## config.mk

```make
export PLATFORM = ihp-sg13g2
export DESIGN_NAME = pc_sequencer
export DESIGN_NICKNAME = d
export VERILOG_FILES = /design/src/rtl/cpu_pkg.sv /design/src/rtl/pc_sequencer.sv
export SDC_FILE = /design/constraint.sdc
export NUM_CORES = 1
export LEC_CHECK = 0
export BUFFER_PORTS_ARGS = -buffer_cell sg13g2_buf_2
export CAP_MARGIN = 0
export CORE_ASPECT_RATIO = 2
export CORE_MARGIN = 20
export CORE_UTILIZATION = 25
export DETAILED_ROUTE_END_ITERATION = 8
export PLACE_DENSITY = 0.53
export SYNTH_ARGS = -nofsm -noshare
export SYNTH_HDL_FRONTEND = slang
export SYNTH_SLANG_ARGS = --single-unit
export TNS_END_PERCENT = 1
```

## constraint.sdc

```tcl
create_clock -name i_clk -period 2.45 [get_ports i_clk]
set_input_delay 0.1225 -clock i_clk [delete_from_list [all_inputs] [get_ports i_clk]]
set_output_delay 0.1225 -clock i_clk [all_outputs]
set_load 0.03 [all_outputs]
```

## src/rtl/cpu_pkg.sv

```systemverilog
// Shared CPU definitions: sequencer FSM encoding and reset PC.
package cpu_pkg;

    typedef enum logic [1:0] {
        FETCH = 2'd0,
        ISSUE = 2'd1,
        EXEC  = 2'd2,
        HALT  = 2'd3
    } state_t;

    localparam logic [0:15] DEFAULT_RESET_PC = 16'h0000;

endpackage

```

## src/rtl/pc_sequencer.sv

```systemverilog
// Program-counter sequencer: fetch, issue, wait for completion, then
// advance or jump; HALT is terminal until reset.
module pc_sequencer
    import cpu_pkg::*;
#(
    parameter logic [0:15] RESET_PC = DEFAULT_RESET_PC
) (
    input  logic        i_clk,
    input  logic        i_rst,
    output logic [0:15] o_pc,
    output logic        o_fetchReq,
    input  logic        i_fetchAck,
    input  logic [0:15] i_instr,
    output logic [0:15] o_instr,
    output logic        o_instrValid,
    input  logic        i_instrReady,
    input  logic        i_done,
    input  logic        i_jValid,
    input  logic        i_cond,
    input  logic [0:15] i_jTarget,
    input  logic        i_halt,
    output logic        o_halted,
    output logic [0:15] o_jumpCount
);

    state_t state;

    always_ff @(posedge i_clk or posedge i_rst) begin
        if (i_rst) begin
            state        <= FETCH;
            o_pc         <= RESET_PC;
            o_fetchReq   <= 1'b0;
            o_instr      <= 16'h0000;
            o_instrValid <= 1'b0;
            o_halted     <= 1'b0;
            o_jumpCount  <= 16'h0000;
        end else begin
            unique case (state)
                FETCH: begin
                    // request goes out one edge after reset release
                    o_fetchReq <= 1'b1;
                    if (o_fetchReq && i_fetchAck) begin
                        o_instr      <= i_instr;
                        o_fetchReq   <= 1'b0;
                        o_instrValid <= 1'b1;
                        state        <= ISSUE;
                    end
                end
                ISSUE: begin
                    if (i_instrReady) begin
                        o_instrValid <= 1'b0;
                        state        <= EXEC;
                    end
                end
                EXEC: begin
                    if (i_done) begin
                        if (i_halt) begin
                            o_halted <= 1'b1;
                            state    <= HALT;
                        end else begin
                            o_fetchReq <= 1'b1;
                            state      <= FETCH;
                            if (i_jValid && i_cond) begin
                                o_pc        <= i_jTarget;
                                o_jumpCount <= o_jumpCount + 16'd1;
                            end else begin
                                o_pc <= o_pc + 16'd1;
                            end
                        end
                    end
                end
                HALT: begin
                end
            endcase
        end
    end

endmodule

```

* Word level (Yosys, flattened, before mapping) *
Cells that the tools add are included.

word-level totals
  flip-flop bits (word level) = 53
  input bits = 40
  output and inout bits = 51
  word-level logic and storage cells = 42

cells by class
  $add $sub $neg = 2
  equality and inequality tests = 6
  muxes and demuxes = 13
  bitwise operators = 1
  reductions and logical operators = 13

operator list
  kind                                                                   count
  16-bit by 1-bit adder with 16-bit output, second input constant        2
  16-bit 2-to-1 mux                                                      1
  3-bit AND reduction                                                    4
  2-bit 2-to-1 mux                                                       4
  2-bit != test, second input constant                                   4
  4-bit AND reduction                                                    2
  2-bit one-hot mux with 3 select lines                                  1
  1-bit 2-to-1 mux                                                       5
  1-bit one-hot mux with 2 select lines                                  2
  2-bit nonzero test                                                     2
  3-bit nonzero test                                                     1
  2-bit by 1-bit equality test with 1-bit output, second input constant  1
  2-bit equality test, second input constant                             1
  1-bit logical AND                                                      2
  2-bit logical NOT                                                      1
  2-bit AND reduction                                                    1
  1-bit inverter                                                         1

* Depth between registers and ports, before layout *
Gate-level depths: netlist (run 1).

  word-level depth = 3
  gate-level depth with buffers = 6
  depth with buffers taken out = 4

* Worst setup path after synthesis (run 1) *
Ideal clock, no wire load.

  path kind = register to register
  start point = register o_pc[15] in the netlist's numbering
  end point = register o_pc[0] in the netlist's numbering
  library setup time = 0.138 ns
  data arrival time = 1.086 ns
  slack = 1.226 ns
  stages on the path, launching flop included = 5
  buffers on the path = 0
  clock period less this slack = 1.224 ns
  cells stage by stage = dfrbpq_1 nand4_1 nor4_2 a21oi_1 a221oi_1

between the ends
  word-level cells in the longest chain between the ends = 2

RTL lines
  element                                   RTL line            source
  start, declared                           pc_sequencer.sv:10  output logic [0:15] o_pc,
  start signal, assigned                    pc_sequencer.sv:64  o_pc <= i_jTarget;
  start signal, assigned                    pc_sequencer.sv:67  o_pc <= o_pc + 16'd1;
  16-bit by 1-bit adder with 16-bit output  pc_sequencer.sv:67
  16-bit 2-to-1 mux                         pc_sequencer.sv:63  if (i_jValid && i_cond) begin

Every way passes these cells.
A chain may end at the register's enable or synchronous reset.

* Final worst setup path (run 1) *
  start point = register o_pc[14] in the netlist's numbering
  end point = register o_pc[0] in the netlist's numbering

The elaborated chain is that of the path after synthesis.

==> impl_metrics.yaml, run 1 <==
floorplanning:
  die_height_um: 232.3
  nWellTaps: 0
  core_area_um2: 18050
  initial_core_util: 0.2561
  num_rows: 50
  dieArea_um2: 31630
  die_w_um: 136.2
  num_io_pins: 91
clock_network:
  cts_setup_buffers: 0
  tritoncts: "built"
  insertion_delay_ns: 0.18
  cts_resized: 0
  cts_buffer_depth: 2
  cts_made_buffers: 9
  cts_sinks: 53
  ctsHoldBuffers: 0
  cts-root-buf: "buf_8"
  clk_pin_slew_ns: 0.03
  cts-htree-levels: 3
route:
  wl_per_cell_um: 32.13
  routed_wl_um: 11410
  final_antenna_net_count: 0
  vias: 2168
  viasPerCell: 6.107
  dr.first_iter.drc_count: 86
  drc: 0
  dr.pass1.iters: 4
timing:
  fin_crit_ns: 1.383
  timing.final.ws_setup_ns: 1.067
  finalSetupTns_ns: 0
  setup_violations: 0
  relSlewSlack: 0.8430
  tightest_slew_ns: 0.3936
  rsz0062_at_grt: "no"
  fmax_mhz: 723.0
  finalHoldViolCount: 0
  skew_ns: 0.002317
  slew_violations: 0
  drv_fanout: 0
  period_share: 0.5645
synthesis:
  synth_simple_gate_area_frac: 0.1688
  syn_inst: 244
  synth_comb_area_leader: "simple AND/OR/NAND/NOR gates"
  synth.top_cell.area_share: 0.5616
  yosys.area.top_type: "dfrbpq_1"
  yosysSeqAreaShare: 0.5616
  synth_xor_area_frac: 0.05024
  yosysWarnings: 1
  synth.area.mux_share: 0.07065
  synth.area.top_cells: "dfrbpq_1, mux2_1, o21ai_1"
  ys.flop_type: "dfrbpq_1"
  ys_ff_latch: 53
  synth_cell_types: 27
  synth_compound_area_frac: 0.1126
  netlist_area_um2: 4623
  synth.avg_cell_area_um2: 18.95
  syn_nets: 284
power_and_ir_drop:
  power.switching_mw: 0.7641
  p_leak_nw: 791.2
  seqPwrFrac: 0.576
  finalPower_mw: 2.782
  power_density_nw_per_um2: 485.7
  clockPowerShare: 0.177
  switching_share: 0.2747
  p_int_mw: 2.017
  irDropWorstVdd_mv: 10.84
  combPwrFrac: 0.248
cells_and_area:
  final_cell_mix: "buf_2, dfrbpq_1, o21ai_1"
  nNetsFinal: 394
  fillers: 1235
  antenna_cells: 0
  final_area_um2: 5728
  final_layout_size_suffix_gt1_frac: 0.2873
  final_common_cell: "buf_2"
  area_growth_pct: 23.90
grt:
  grt_pass1_vias: 2262
  antenna_found_initial: 0
  gr-usage-metal2: 0.1275
  gr-max-usage-layer: "Metal2"
  grt_start_max_net_pins: 9
  grt_pass1_wl_um: 16980
  metal4_usage: 0
  grt_usage: 0.05056
  gr-usage-metal3: 0.07917
  overflow: 0
setup_path:
  critPathCapture: "o_pc[0]$_DFFE_PP0P_"
  r2r_end: "o_pc[0]$_DFFE_PP0P_"
  critPathSlowestCell: "nor4_2"
  crit_chain: "nand4_1 > nor4_2 > a21oi_1 > a221oi_1"
  crit_path_max_incr_delay_ns: 0.38
  ff2ff_path_depth: 4
  timing.critical_path.from_type: "register"
  end_kind: "register"
  crit_type: "register to register"
  path_max_fanout: 7
  critPathArrivalTime_ns: 1.42
  reg2reg_from: "o_pc[14]$_DFFE_PP0P_"
  rrSetupSlack_ns: 1.07
  worstPathRequired_ns: 2.49
  startpoint: "o_pc[14]$_DFFE_PP0P_"
placed_design:
  portBuffers: 90
  pre_cts_slack_ns: 0.9973
  gp_congestion: 0.5288
  dp_hpwl_um: 9199
  place_area_um2: 5499
worst_hold_path:
  hold_class: "primary input to register"
  hp-start: "i_instr[1]"
status:
  status: "finished clean"
job:
  drv_cap: 0
## layout make-up
cell class | instances | area, µm² | area share
Clock buffer | 9 | 212.3 | 0.03706
Clock inverter | 3 | 16.33 | 0.002851
Inverter | 15 | 81.65 | 0.01425
Multi-Input combinational cell | 165 | 1860 | 0.3247
Sequential cell | 53 | 2596 | 0.4533
Timing Repair Buffer | 110 | 961.6 | 0.1679
## registers in the layout (all words and copies together), names as in the netlist
register / cells
o_pc: 16
o_instr: 16
o_instrValid: 1
o_fetchReq: 1
o_halted: 1
state: 2
o_jumpCount: 16
## logic make-up after synthesis
| logic type | after synthesis |
|---|---|
| and+or+nand+nor | 80 |
| DFF | 53 |
| AOI/OAI and AO/OA | 51 |
| buffers and inverters | 26 |
| muxes | 18 |
| xor gates and xnor gates | 16 |
## cell usage after synthesis, drive strengths merged (8+ instances only)
cell and instances:
nand2 16, nand4 9, o21ai 25, dfrbpq 53
xnor2 12, a21oi 10, buf 11, inv 15
nand3 10, nor4 8, nand2b 8, and2 11
mux2 18
## per-stage QoR
stage                     hold WS, ns    util  cells
after floorplan                0.2338       -    244
after global routing           0.1175  0.3173    355
final                          0.1343  0.3173    355
after detailed placement       0.2654  0.3046    343
after CTS                      0.1195  0.3173    355
after global placement         0.2664  0.3046    343
## worst max-delay path, delay by kind of cell, from the launching register on
family             cells  cell delay (ns)
AOI/OAI and AO/OA      2             0.30
and+or+nand+nor        2             0.70
DFF                    1             0.24
## metal layers
metal / wire length [µm] / up-vias
Metal5: 0 / -
Metal4: 149 / 0
Metal3: 5349 / 28
Metal2: 5907 / 996
Metal1: - / 1144
## power by group through the flow
stage | sequential (mW) | clock, mW | combinational, mW
3_5_place_dp | 1.62 | 0 | 0.698
3_3_place_gp | 1.61 | 0 | 0.695
4_1_cts | 1.61 | 0.508 | 0.701
6_report | 1.60 | 0.491 | 0.689
2_1_floorplan | 1.81 | 0 | 0.206
5_1_grt | 1.63 | 0.535 | 0.746
## worst min path at each step
stage	end	depth (start not counted)
floorplan	state[1]$_DFFE_PP0P_	2
global placement	o_jumpCount[0]$_DFFE_PP0P_	1
detailed placement	o_jumpCount[0]$_DFFE_PP0P_	1
CTS	o_instr[1]$_DFFE_PP0P_	2
global route	o_instr[14]$_DFFE_PP0P_	2
finish	o_instr[1]$_DFFE_PP0P_	2
Power figures use the tool's default switching activity.
==> run 2, diff against run 1 <==
==> constraint.sdc (replaced) <==
create_clock -name i_clk -period 1.3 [get_ports i_clk]
set_input_delay 0.065 -clock i_clk [delete_from_list [all_inputs] [get_ports i_clk]]
set_output_delay 0.065 -clock i_clk [all_outputs]
set_load 0.03 [all_outputs]
==> impl_metrics.yaml, run 2 (synthesis results as in run 1) <==
setup_path:
  r2r_end: "o_pc[6]$_DFFE_PP0P_"
  path_max_fanout: 4
  crit_type: "register to register"
  critPathCapture: "o_pc[6]$_DFFE_PP0P_"
  crit_chain: "nand4_1 > buf_1 > or4_1 > buf_1 > nor3_1 > nor4_1"
  critPathArrivalTime_ns: 1.24
  reg2reg_from: "o_pc[12]$_DFFE_PP0P_"
  cp_common_cell: "buf_1"
  ff2ff_path_depth: 6
  timing.critical_path.from_type: "register"
  crit_path_max_incr_delay_ns: 0.27
  end_kind: "register"
  critPathSlowestCell: "or4_1"
  startpoint: "o_pc[12]$_DFFE_PP0P_"
  rrSetupSlack_ns: 0.12
  worstPathRequired_ns: 1.36
grt:
  overflow: 0
  grt_start_max_net_pins: 9
  grt_pass1_vias: 2375
  antenna_found_initial: 0
  gr-usage-metal2: 0.1188
  grt_usage: 0.05033
  metal4_usage: 0
  grt_pass1_wl_um: 16800
  gr-usage-metal3: 0.08529
  gr-max-usage-layer: "Metal2"
power_and_ir_drop:
  power.switching_mw: 1.450
  clockPowerShare: 0.174
  seqPwrFrac: 0.564
  irDropWorstVdd_mv: 7.558
  p_int_mw: 3.839
  combPwrFrac: 0.262
  p_leak_nw: 785.3
  power_density_nw_per_um2: 893.1
  switching_share: 0.2740
timing:
  finalHoldViolCount: 0
  tightest_slew_ns: 0.2409
  fin_crit_ns: 1.181
  skew_ns: 0.003867
  fmax_mhz: 846.9
  timing.final.ws_setup_ns: 0.1192
  rsz0062_at_grt: "no"
  drv_fanout: 0
  setup_violations: 0
  finalSetupTns_ns: 0
  period_share: 0.9083
  slew_violations: 0
  relSlewSlack: 0.9039
route:
  dr.first_iter.drc_count: 91
  final_antenna_net_count: 0
  viasPerCell: 5.915
  wl_metal2_um: 5790
  dr.pass1.iters: 4
  drc: 0
  routed_wl_um: 11420
  wl_per_cell_um: 30.46
  wl_metal4_um: 184
  wl_metal3_um: 5440
  vias: 2218
clock_network:
  tritoncts: "built"
  cts-htree-levels: 3
  cts_buffer_depth: 2
  cts-root-buf: "buf_8"
  clk_pin_slew_ns: 0.03
  cts_sinks: 53
  cts_made_buffers: 9
  insertion_delay_ns: 0.18
placed_design:
  pre_cts_slack_ns: 0.07142
  portBuffers: 90
  gp_congestion: 0.5326
  dp_hpwl_um: 9255
floorplanning:
  die_w_um: 136.2
  nWellTaps: 0
  core_area_um2: 18050
  die_height_um: 232.3
  num_io_pins: 91
  dieArea_um2: 31630
  num_rows: 50
  initial_core_util: 0.2561
worst_hold_path:
  hold_class: "primary input to register"
status:
  status: "finished clean"
cells_and_area:
  final_common_cell: "buf_2"
  nNetsFinal: 414
  fin_util: 0.3280
  final_layout_size_suffix_gt1_frac: 0.2880
  antenna_cells: 0
  final_cell_mix: "buf_2, dfrbpq_1, buf_1"
  top_regs: "o_instr x16, o_jumpCount x16, o_pc x16"
  area_growth_pct: 28.10
job:
  drv_cap: 0
==> run 2: changes by cell type in the layout (fill, tap and decap cells not counted) <==
cell      previous run  this run
buf_1               20        35
buf_2               90        92
buf_4                0         1
nand2b_2             0         1
nand2b_1             8         7
buf_8                9        11
==> run 2: worst min-delay path by stage <==
| stage | start | endpoint | slack (ns) | cells after the start |
|---|---|---|---|---|
| final | i_instr[3] | o_instr[3]$_DFFE_PP0P_ | 0.08 | 2 |
| after global routing | i_instr[9] | o_instr[9]$_DFFE_PP0P_ | 0.06 | 2 |
| after CTS | i_instr[15] | o_instr[15]$_DFFE_PP0P_ | 0.07 | 2 |
| after detailed placement | i_instr[15] | o_instr[15]$_DFFE_PP0P_ | 0.26 | 2 |
| after global placement | i_instrReady | state[1]$_DFFE_PP0P_ | 0.26 | 3 |
| after floorplan | i_instrReady | state[1]$_DFFE_PP0P_ | 0.18 | 2 |
==> run 2: area by class of cell <==
cell class	count	area, µm²
Clock inverter	3	16.33
Timing Repair Buffer	130	1150
Fill cell	1206	12130
Multi-Input combinational cell	165	1865
Clock buffer	9	212.3
Sequential cell	53	2596
Inverter	15	81.65
==> run 2: per-stage QoR <==
stage                     total power, mW  cell area, µm²  hold WS (ns)  std cells
after floorplan                     3.794            4623        0.1763        244
after global placement              4.397            5679        0.2592        362
after detailed placement            4.405            5679        0.2601        362
after CTS                           5.348            5908       0.06657        374
after global routing                5.542            5922       0.06274        375
final                               5.289            5922       0.07976        375
==> run 2: power by group through the flow <==
stage	sequential (mW)	combinational, mW	clock (mW)
after global routing	3.03	1.50	1.02
after detailed placement	3.01	1.40	0
after CTS	2.99	1.40	0.956
final	2.98	1.39	0.920
after global placement	3.00	1.39	0
after floorplan	3.41	0.387	0
==> run 2: critical path: cells and delay by family, from the launching register on <==
kind	cells	cell delay, ns
AND/OR/NAND/NOR	4	0.60
buffers and inverters	2	0.26
flip-flops	1	0.21
==> run 2: metal layers <==
metal | share of wire | vias up
Metal4 | 0.016 | 4
Metal1 | - | 1188
Metal2 | 0.51 | 994
Metal5 | 0.00053 | -
Metal3 | 0.48 | 32
==> run 2: repair_timing <==
action	CTS	global route
setup endpoints to repair	0	5
setup buffers	0	1
hold buffers	0	0
gates resized for setup	0	1
hold endpoints to repair	0	0
==> run 3, diff against run 2 <==
--- a/config.mk
+++ b/config.mk
@@ -7,7 +7,7 @@
 export LEC_CHECK = 0
 export BUFFER_PORTS_ARGS = -buffer_cell sg13g2_buf_2
 export CAP_MARGIN = 0
-export CORE_ASPECT_RATIO = 2
+export CORE_ASPECT_RATIO = 1.2
 export CORE_MARGIN = 20
 export CORE_UTILIZATION = 25
 export DETAILED_ROUTE_END_ITERATION = 8
==> constraint.sdc (replaced) <==
create_clock -name i_clk -period 1.3 [get_ports i_clk]
set_input_delay 0.065 -clock i_clk [delete_from_list [all_inputs] [get_ports i_clk]]
set_output_delay 0.065 -clock i_clk [all_outputs]
set_load 0.05 [all_outputs]
==> impl_metrics.yaml, run 3 (synthesis results as in run 1) <==
status:
  status: "finished clean"
route:
  routed_wl_um: 10320
  vias: 2127
  final_antenna_net_count: 0
  dr.first_iter.drc_count: 80
  viasPerCell: 5.718
  wl_per_cell_um: 27.73
  drc: 0
  dr.pass1.iters: 4
timing:
  rsz0062_at_grt: "no"
  skew_ns: 0.004697
  fin_crit_ns: 1.180
  tightest_slew_ns: 0.3754
  drv_fanout: 0
  relSlewSlack: 0.8503
  fmax_mhz: 847.5
  period_share: 0.9077
  finalSetupTns_ns: 0
  finalHoldViolCount: 0
  slew_violations: 0
  setup_violations: 0
floorplanning:
  die_height_um: 189.0
  core_area_um2: 17790
  nWellTaps: 0
  num_io_pins: 91
  die_w_um: 164.1
  initial_core_util: 0.2599
  num_rows: 38
  dieArea_um2: 31020
grt:
  grt_usage: 0.04549
  grt_pass1_wl_um: 15610
  grt_start_max_net_pins: 9
  grt_pass1_vias: 2335
  antenna_found_initial: 0
  overflow: 0
clock_network:
  cts_made_buffers: 9
  tritoncts: "built"
  cts-htree-levels: 3
  insertion_delay_ns: 0.18
  cts-root-buf: "buf_8"
  cts_buffer_depth: 2
  clk_pin_slew_ns: 0.03
  cts_sinks: 53
power_and_ir_drop:
  power_density_nw_per_um2: 954.4
  p_leak_nw: 771.4
  finalPower_mw: 5.604
  irDropWorstVdd_mv: 7.368
setup_path:
  ff2ff_path_depth: 4
  end_kind: "register"
  critPathSlowestCell: "nor4_2"
  reg2reg_from: "state[0]$_DFFE_PP0P_"
  worstPathRequired_ns: 1.35
  crit_path_max_incr_delay_ns: 0.34
  path_depth: 4
  crit_type: "register to register"
  path_delay_family: "simple AND/OR/NAND/NOR gates"
  timing.critical_path.from_type: "register"
  critPathArrivalTime_ns: 1.23
  path_buf_inv: 0
  crit_chain: "nand2b_2 > nor4_2 > nand4_1 > xnor2_1"
  path_max_fanout: 7
  startpoint: "state[0]$_DFFE_PP0P_"
placed_design:
  gp_congestion: 0.5366
  dp_hpwl_um: 8300
  portBuffers: 90
job:
  drv_cap: 0
cells_and_area:
  antenna_cells: 0
  nNetsFinal: 407
  final_common_cell: "buf_2"
  top_regs: "o_instr x16, o_jumpCount x16, o_pc x16"
  area_growth_pct: 27.00
  final_layout_size_suffix_gt1_frac: 0.2903
  final_cell_mix: "buf_2, dfrbpq_1, buf_1"
worst_hold_path:
  hp-start: "i_instr[10]"
  hold_class: "primary input to register"
  hold_depth: 2
-- run 3: layer usage --
layer   wire length [µm]  GRT usage  vias to the layer above  share of wire
Metal2              5272     0.1010                      945           0.51
Metal5                 0          0                        -              0
Metal4               108          0                        0          0.010
Metal1                 -          -                     1171              -
Metal3              4934    0.08238                       11           0.48
-- run 3: final cells by class --
cell class / instances / area, µm²
multi-input cells: 165 / 1865
inverters: 15 / 81.65
flip-flops and latches: 53 / 2598
clock inverters: 3 / 16.33
repair buffers: 123 / 1069
clock buffers: 13 / 241.3
fillers: 1181 / 11920
-- run 3: final timing paths --
kind / to / slack [ns]
max in group asynchronous: o_pc[14]$_DFFE_PP0P_ / 0.70
hold / removal: o_instr[10]$_DFFE_PP0P_ / 0.08
setup / recovery: o_jumpCount[7]$_DFFE_PP0P_ / 0.12
setup reg to reg: o_jumpCount[7]$_DFFE_PP0P_ / 0.12
hold reg to reg: o_jumpCount[0]$_DFFE_PP0P_ / 0.28
min in group asynchronous: o_jumpCount[4]$_DFFE_PP0P_ / 0.16
-- run 3: worst reg2reg max path: stages, from the launching register on --
cell and delay, ns:
dfrbpq_1 0.22, nand2b_2 0.16, nor4_2 0.34, nand4_1 0.21, xnor2_1 0.12
-- run 3: where the power goes --
group,internal [mW],total (mW),switching [mW]
Combinational,0.518,1.64,1.12
Clock,0.551,0.966,0.413
Sequential,2.80,3.00,0.207
Total,3.87,5.60,1.74
-- run 3: per-stage QoR --
stage | cells | setup slack [ns] | hold WS [ns] | cell area [µm²] | utilization
finish | 372 | 0.1200 | 0.08210 | 5871 | 0.3301
global route | 372 | 0.02554 | 0.06117 | 5871 | 0.3301
CTS | 370 | 0.05964 | 0.06209 | 5850 | 0.3288
detailed placement | 354 | 0.07916 | 0.2600 | 5592 | 0.3144
global placement | 354 | 0.1167 | 0.2571 | 5592 | 0.3144
floorplan | 244 | 0.01141 | 0.1763 | 4625 | -
-- run 3: timing repair --
action                                  in CTS  in global routing
gates resized for setup                      0                  1
hold buffers                                 0                  0
endpoints found under the setup margin       0                  8
setup buffers                                0                  2
